**src/rtl/c17_bist_ctrl.sv**
```systemverilog
// c17_bist_ctrl: LFSR stimulus, MISR compaction and run sequencing for the c17 self-test.
module c17_bist_ctrl #(
  parameter logic [4:0] SEED      = 5'b00001,
  parameter int         PATTERNS  = 31,
  parameter logic [7:0] MISR_POLY = 8'h1D,
  parameter logic [7:0] GOLDEN    = 8'h00
) (
  input  logic       clk,
  input  logic       reset,
  input  logic       start,
  output logic [4:0] cut_in,
  input  logic [1:0] cut_out,
  output logic       busy,
  output logic       done,
  output logic       pass,
  output logic [7:0] signature,
  output logic [4:0] pat_cnt
);
  typedef enum logic [1:0] {IDLE, RUN, DONE} state_t;
  localparam logic [4:0] SEED_I = (SEED == 5'b0) ? 5'b00001 : SEED;
  localparam logic [4:0] LAST   = 5'(PATTERNS - 1);
  if (PATTERNS < 1 || PATTERNS > 31) begin : g_bad_patterns
    $error("c17_bist_ctrl: PATTERNS must be within 1..31");
  end
  state_t     r_state;
  logic [4:0] r_lfsr, r_cnt;
  logic [7:0] r_misr;
  logic       r_busy, r_done, r_pass;
  logic [4:0] w_lfsr_n;
  logic [7:0] w_misr_n;
  assign w_lfsr_n  = {r_lfsr[3:0], r_lfsr[4] ^ r_lfsr[2]};
  assign w_misr_n  = {r_misr[6:0], 1'b0} ^ (r_misr[7] ? MISR_POLY : 8'h00) ^ {6'b0, cut_out};
  assign cut_in    = r_lfsr;
  assign busy      = r_busy;
  assign done      = r_done;
  assign pass      = r_pass;
  assign signature = r_misr;
  assign pat_cnt   = r_cnt;
  always_ff @(posedge clk) begin
    if (reset) begin
      r_state <= IDLE;
      r_lfsr  <= SEED_I;
      r_misr  <= 8'h00;
      r_cnt   <= 5'd0;
      r_busy  <= 1'b0;
      r_done  <= 1'b0;
      r_pass  <= 1'b0;
    end else begin
      case (r_state)
        IDLE, DONE: if (start) begin
          r_state <= RUN;
          r_lfsr  <= SEED_I;
          r_misr  <= 8'h00;
          r_cnt   <= 5'd0;
          r_busy  <= 1'b1;
          r_done  <= 1'b0;
          r_pass  <= 1'b0;
        end
        RUN: begin
          r_misr <= w_misr_n;
          r_lfsr <= w_lfsr_n;
          r_cnt  <= r_cnt + 5'd1;
          // the final vector's response is folded on this same edge, so judge misr_n
          if (r_cnt == LAST) begin
            r_state <= DONE;
            r_busy  <= 1'b0;
            r_done  <= 1'b1;
            r_pass  <= (w_misr_n == GOLDEN);
          end
        end
        default: r_state <= IDLE;
      endcase
    end
  end
endmodule
```
**config.mk**
```make
export PLATFORM = ihp-sg13g2
export DESIGN_NAME = c17_bist_ctrl
export DESIGN_NICKNAME = d
export VERILOG_FILES = /design/src/rtl/c17_bist_ctrl.sv
export SDC_FILE = /design/constraint.sdc
export NUM_CORES = 1
export LEC_CHECK = 0
export BUFFER_PORTS_ARGS = -buffer_cell sg13g2_buf_2
export CAP_MARGIN = 20
export CORE_AREA = 18 18 90 93
export CTS_BUF_LIST = sg13g2_buf_8
export DETAILED_ROUTE_END_ITERATION = 10
export DIE_AREA = 0 0 108 111
export PLACE_DENSITY = 0.72
export SYNTH_ARGS = -nofsm -noshare
export SYNTH_HDL_FRONTEND = slang
export SYNTH_SLANG_ARGS = --single-unit
```
**constraint.sdc**
```tcl
create_clock -name clk -period 1.7 [get_ports clk]
set_clock_uncertainty 0.1 [all_clocks]
set_input_delay 0.34 -clock clk [delete_from_list [all_inputs] [get_ports clk]]
set_output_delay 0.34 -clock clk [all_outputs]
set_load 0.005 [all_outputs]
```
# After elaboration in Yosys (flattened, before gate mapping)
# Index checks and enable logic that the tools add are counted.
# op_classes
n_eq_ne	5
n_bitwise	3
addsub	1
n_mux	18
n_reduce_logical	7
# op_table
operator	count
5-bit case mux with 2 select lines	2
8-bit case mux with 2 select lines	1
5-bit two-way mux	3
8-bit logical NOT	1
8-bit two-way mux	1
8-bit by 2-bit bitwise XOR with 8-bit output	1
8-bit by 5-bit bitwise XOR with 8-bit output	1
1-bit case mux with 2 select lines	3
5-bit by 1-bit adder with 5-bit output, second input constant	1
5-bit equality test, second input constant	1
1-bit two-way mux	5
2-bit two-way mux	2
2-bit inequality test, second input constant	2
2-bit case mux with 2 select lines	1
2-bit AND reduction	2
3-bit AND reduction	1
2-bit by 1-bit equality test with 1-bit output, second input constant	1
2-bit equality test, second input constant	1
2-bit logical NOT	1
2-bit nonzero test	1
2-bit OR reduction	1
1-bit bitwise XOR	1
# word_totals
elab_cells	41
in_bits	5
output_inout_bits	21
regBits	23

# Logic depth before layout (Yosys ltp)
# Gate-level depths: netlist (run 1).
# logic_depth
ltp_word	6
mapped_depth	6
depth_no_buf	4

# Worst setup path after synthesis (run 1)
# No wires, ideal clock.
# synth_timing
kind	input to register
start	input start
end	register r_misr[4] (netlist: signature[4])
arrival_ps	777
setup_slack_ps	699
stages	5
setup_ps	124
required_time_ps	1476
cell_sequence	nor2b_1 -> nor2_2 -> buf_8 -> a22oi_1 -> nor2_1
# synth_between
elab_chain_len	2
# synth_lines
item	line_no	source
start: declaration	10	input logic start,
2-bit inequality test (no source line)	n/a	
2-bit AND reduction (no source line)	n/a	
end signal: assignment	60	r_misr <= w_misr_n;
end: declaration	27	logic [7:0] r_misr;
# No other way between the ends.
# A chain may end at the register's enable or synchronous reset.

# Worst setup path in the final report (run 1)
# layout_timing
start	register r_state[0]
end	register r_misr[7] (netlist: signature[7])
# layout_between
elab_chain_len	4
word_cells_on_any_way	8
classes_between	eq/ne (3); mux (1); reduce/logical (4)
# layout_lines
item	line_no	source
start: declaration	25	state_t r_state;
start signal: assignment	41	r_state <= IDLE;
start signal: assignment	51	r_state <= RUN;
start signal: assignment	65	r_state <= DONE;
2-bit equality test / 2-bit logical NOT (equally long branches)	49	case (r_state)
2-bit OR reduction	49	
2-bit inequality test (no source line) / 2-bit nonzero test (equally long branches)	n/a	
2-bit AND reduction (no source line)	n/a	
# Parallel ways exist; a longest one is shown, timed or not.

==> results of run 1 <==
final timing paths:
| check | depth (start not counted) | end | start | slack, ns |
|---|---|---|---|---|
| worst max-delay path | 5 | signature[7]$_SDFFE_PP0P_ | r_state[0]$_SDFFE_PP0P_ | 0.54 |
| worst min-delay path | 2 | done$_SDFFE_PP0P_ | done$_SDFFE_PP0P_ | 0.20 |
| worst max register to register | 5 | signature[7]$_SDFFE_PP0P_ | r_state[0]$_SDFFE_PP0P_ | 0.54 |
| worst min register to register | 2 | done$_SDFFE_PP0P_ | done$_SDFFE_PP0P_ | 0.20 |
routing by layer:
metal,GRT usage,part of all wire,vias up
Metal1,-,-,478
Metal2,0.113,0.58,389
Metal3,0.0634,0.42,4
Metal4,0,0.0030,0
Metal5,0,0,-
layout make-up:
class                      count  area [µm²]
fill                         313        2690
sequential                    23        1130
multi-input combinational     73         742
timing repair buffer          32         278
tie                           23         167
clock buffer                   5         118
inverter                       2        10.9
clock inverter                 1        5.44
critical path: stages, from the launching register on:
cell and delay [ns]:
dfrbpq_1 0.21, nor2b_2 0.16, buf_1 0.18, buf_1 0.20, a22oi_1 0.11, nor2_1 0.07
Yosys cell counts, types with 2 or more instances:
master    count
nor2_1       17
o21ai_1       2
nand2b_1      2
a22oi_1      14
nor4_1        2
buf_8         3
xor2_1        6
dfrbpq_1     23
inv_1         2
nand3b_1      3
buf_1         2
xnor2_1       2
mux2_1        2
nor3_1        4
nand3_1       2
nand2_1       4
a21oi_1       6
metrics by stage:
step	power (µW)	std cells	area, µm²	util
5_1_grt	1210	159	2450	0.477
3_3_place_gp	825	153	2320	0.452
3_5_place_dp	828	153	2320	0.452
2_1_floorplan	812	127	2140	-
6_report	1170	159	2450	0.477
4_1_cts	1180	159	2450	0.477
sequential cells by signal, summed over array words and instances (netlist names):
signal and cells:
done 1, pat_cnt 5, r_state 2, cut_in 5, pass 1, signature 8
busy 1
cells by family after synthesis:
family,share of synthesized area
AND/OR/NAND/NOR,0.184
flip-flops,0.569
AO/OA/AOI/OAI,0.113
XOR/XNOR,0.0586
buffers and inverters,0.0531
multiplexers,0.0183
other,0.00366
power breakdown:
| part | switching [µW] | internal, µW |
|---|---|---|
| Sequential | 8.93 | 747 |
| Clock | 129 | 218 |
| Combinational | 39.5 | 25.7 |
==> results.sh, run 1 <==
export IMPL_tritoncts="built"
export IMPL_metal4_length_um=10
export IMPL_die_h_um=111
export IMPL_yosysWarnings=1
export IMPL_grt_pass1_wl_um=5540
export IMPL_path_class="reg2reg"
export IMPL_ant_nets=0
export IMPL_antenna_found_initial=0
export IMPL_status="completed"
export IMPL_grt_ovfl_total=0
export IMPL_start_util=0.386
export IMPL_rsz0062_at_grt="no"
export IMPL_cts_clk_slew_worst_paths_ns=0.03
export IMPL_synthCells=105
export IMPL_nWellTaps=0
export IMPL_fin_hold_ws_ns=0.202
export IMPL_tightest_slew_ns=0.194
export IMPL_finalSetupTns_ns=0
export IMPL_clockBufferDepth=2
export IMPL_fin_nets=165
export IMPL_final_common_cell="buf_2"
export IMPL_yosysSeqAreaShare=0.569
export IMPL_drt_iter0_drc=60
export IMPL_holdBufCountCts=0
export IMPL_grt_pass1_vias=896
export IMPL_power_density_mw_per_mm2=478
export IMPL_yosysTopAreaCellShare=0.569
export IMPL_drv_fanout=0
export IMPL_crit_required_ns=1.61
export IMPL_hp_class="reg2reg"
export IMPL_ios=26
export IMPL_cts_buffers=5
export IMPL_fin_ws_ns=0.542
export IMPL_ctsResizeCount=0
export IMPL_drv_slew=0
export IMPL_area_growth_pct=23.5
export IMPL_finalCritPeriodShare=0.681
export IMPL_yosysTopAreaCell="dfrbpq_1"
export IMPL_synth_ff_type="dfrbpq_1"
export IMPL_start_kind="flop"
export IMPL_hold_viol=0
export IMPL_fin_crit_ns=1.16
export IMPL_syn_cell_area_mm2=0.00198
export IMPL_ys_ff_latch=23
export IMPL_final_cell_mix="buf_2, dfrbpq_1, tiehi"
export IMPL_routed_via_density=5.48
export IMPL_wl_metal2_um=1960
export IMPL_vias=871
export IMPL_die_area_mm2=0.0120
export IMPL_wl_um=3370
export IMPL_place_ws_ns=0.476
export IMPL_cap_violations=0
export IMPL_drtPass1Iterations=3
export IMPL_antenna_cells=0
export IMPL_clkLatencyLatePin_ns=0.14
export IMPL_hpwl_um=2720
export IMPL_fmax_ghz=0.864
export IMPL_cts_setup_buffers=0
export IMPL_grt_usage=0.0423
export IMPL_rows=19
export IMPL_setup_viol=0
export IMPL_static_leakage_power_uw=0.176
export IMPL_cts_htree_levels=2
export IMPL_drc_errors=0
export IMPL_grt_max_degree=9
export IMPL_crit_path_end_kind="flop"
export IMPL_post_drt_wl_per_cell_um=21.2
export IMPL_die_w_um=108
export IMPL_gp_congestion=0.490
export IMPL_drive_gt1_frac=0.201
export IMPL_arrival_ns=1.07
export IMPL_core_area_mm2=0.00514
export IMPL_cts_root_buf="buf_8"
export IMPL_netlist_top_cells_area="dfrbpq_1, a22oi_1, nor2_1, xor2_1, buf_8"
export IMPL_vdd_drop_max_uv=2040
export IMPL_cts_sinks=23
export IMPL_avgSynthCellArea_um2=18.9
export IMPL_ys_types=26
export IMPL_wl_metal3_um=1400
export IMPL_port_buffers=25
export IMPL_max_slew_margin=0.923
export IMPL_crit_fanout=8
(Power assumes the default switching activity.)
==> run 2, diff against run 1 <==
==> constraint.sdc (replaced) <==
create_clock -name clk -period 1.1 [get_ports clk]
set_clock_uncertainty 0.1 [all_clocks]
set_input_delay 0.22 -clock clk [delete_from_list [all_inputs] [get_ports clk]]
set_output_delay 0.22 -clock clk [all_outputs]
set_load 0.005 [all_outputs]
==> run 2 against run 1 <==
Flip-flop and latch count unchanged. Critical path type unchanged. Power grew 55%. Wire length rose by 0.74%. Fmax is 14% higher. Largest power group unchanged.
==> results.sh, run 2 (synthesized netlist as in run 1, its figures left out) <==
export IMPL_status="completed"
export IMPL_routed_via_density=5.40
export IMPL_crit_fanout=5
export IMPL_grt_pass1_wl_um=5460
export IMPL_worst_hold_path_endpoint="cut_in[4]$_SDFFE_PP0P_"
export IMPL_start_util=0.386
export IMPL_cap_violations=0
export IMPL_multi_input_area_um2=742
export IMPL_setup_viol=0
export IMPL_finalCritPeriodShare=0.921
export IMPL_drt_iter0_drc=43
export IMPL_rows=19
export IMPL_finalSetupTns_ns=0
export IMPL_die_h_um=111
export IMPL_total_power_uw=1810
export IMPL_drtPass1Iterations=4
export IMPL_metal4_length_um=104
export IMPL_vias=870
export IMPL_drv_fanout=0
export IMPL_fin_crit_ns=1.01
export IMPL_worstRegToRegCells=5
export IMPL_path_class="reg2reg"
export IMPL_cts_buffers=5
export IMPL_clkLatencyLatePin_ns=0.14
export IMPL_tritoncts="built"
export IMPL_wl_metal2_um=1850
export IMPL_place_ws_ns=0.0600
export IMPL_min_delay_start="reset"
export IMPL_static_leakage_power_uw=0.174
export IMPL_ant_nets=0
export IMPL_grt_pass1_vias=884
export IMPL_power_density_mw_per_mm2=732
export IMPL_nWellTaps=0
export IMPL_antenna_found_initial=0
export IMPL_wl_metal3_um=1450
export IMPL_critPathLaunch="r_state[0]$_SDFFE_PP0P_"
export IMPL_start_kind="flop"
export IMPL_die_area_mm2=0.0120
export IMPL_antenna_cells=0
export IMPL_vdd_drop_max_uv=3190
export IMPL_hp_class="in2reg"
export IMPL_largest_reg_flops=8
export IMPL_cts_sinks=23
export IMPL_fmax_ghz=0.987
export IMPL_cts_htree_levels=2
export IMPL_final_common_cell="buf_2"
export IMPL_post_drt_wl_per_cell_um=21.1
export IMPL_rsz0062_at_grt="no"
export IMPL_core_area_mm2=0.00514
export IMPL_r2r_slack_ns=0.09
export IMPL_cts_clk_slew_worst_paths_ns=0.03
export IMPL_clockBufferDepth=2
export IMPL_register_area_mm2=0.00113
export IMPL_holdBufCountCts=0
export IMPL_grt_ovfl_total=0
export IMPL_hold_viol=0
export IMPL_cts_root_buf="buf_8"
export IMPL_die_w_um=108
export IMPL_final_cells=161
export IMPL_hpwl_um=2770
export IMPL_grt_max_degree=9
export IMPL_cts_setup_buffers=0
export IMPL_rr_startpoint="r_state[0]$_SDFFE_PP0P_"
export IMPL_port_buffers=25
export IMPL_r2r_end="cut_in[0]$_SDFFE_PP1P_"
export IMPL_ctsResizeCount=0
export IMPL_max_slew_margin=0.936
export IMPL_tightest_slew_ns=0.161
export IMPL_area_growth_pct=24.6
export IMPL_ios=26
export IMPL_grt_usage=0.0421
export IMPL_crit_path_end_kind="flop"
export IMPL_drv_slew=0
export IMPL_whs_path_depth=2
export IMPL_drc_errors=0
export IMPL_wl_um=3400
export IMPL_gp_congestion=0.487
export IMPL_fin_ws_ns=0.0864
export IMPL_final_cell_mix="buf_2, dfrbpq_1, tiehi"
export IMPL_drive_gt1_frac=0.205
export IMPL_arrival_ns=0.94
export IMPL_dp_cells=155
export IMPL_fillers=315
export IMPL_crit_required_ns=1.03
export IMPL_fin_nets=167
[run 2: cell count changes in the layout (fill, tap and decap cells not counted), sizes merged]
cell  change
buf       +2
[run 2: metrics by stage]
step / utilization / cell area, µm² / hold WS [ns]
2_1_floorplan: - / 2140 / 0.179
3_3_place_gp: 0.457 / 2350 / 0.187
3_5_place_dp: 0.457 / 2350 / 0.194
4_1_cts: 0.481 / 2470 / 0.157
5_1_grt: 0.481 / 2470 / 0.164
6_report: 0.481 / 2470 / 0.161
[run 2: worst max-delay path by stage]
stage / to / slack [ns] / cells after the start
after CTS: cut_in[0]$_SDFFE_PP1P_ / 0.09 / 5
after global placement: cut_in[0]$_SDFFE_PP1P_ / 0.08 / 6
after floorplan: pat_cnt[3]$_SDFFE_PP0P_ / 0.17 / 5
after detailed placement: cut_in[0]$_SDFFE_PP1P_ / 0.06 / 6
after global routing: cut_in[4]$_SDFFE_PP0P_ / 0.02 / 5
final: cut_in[0]$_SDFFE_PP1P_ / 0.09 / 5
[run 2: where the power goes]
part	total, µW	internal (µW)	switching, µW
Combinational	106	43.0	63.1
Clock	534	337	196
Sequential	1170	1150	13.5
Total	1810	1540	273
[run 2: layout make-up]
class / count / area share
Sequential cell: 23 / 0.456
Multi-Input combinational cell: 73 / 0.301
Timing Repair Buffer: 34 / 0.121
Tie cell: 23 / 0.0676
Clock buffer: 5 / 0.0478
Inverter: 2 / 0.00441
Clock inverter: 1 / 0.00220
[run 2: routing by layer]
metal / track usage / share of wire / vias to the layer above
Metal2: 0.113 / 0.54 / 378
Metal5: 0 / 0 / -
Metal4: 0 / 0.031 / 0
Metal3: 0.0628 / 0.43 / 16
Metal1: - / - / 476
[run 2: critical path: stages (launching register included)]
cell and delay (ns):
dfrbpq_1 0.21, nor2b_2 0.19, nor2_2 0.10, buf_1 0.12
a22oi_1 0.09, or2_1 0.09
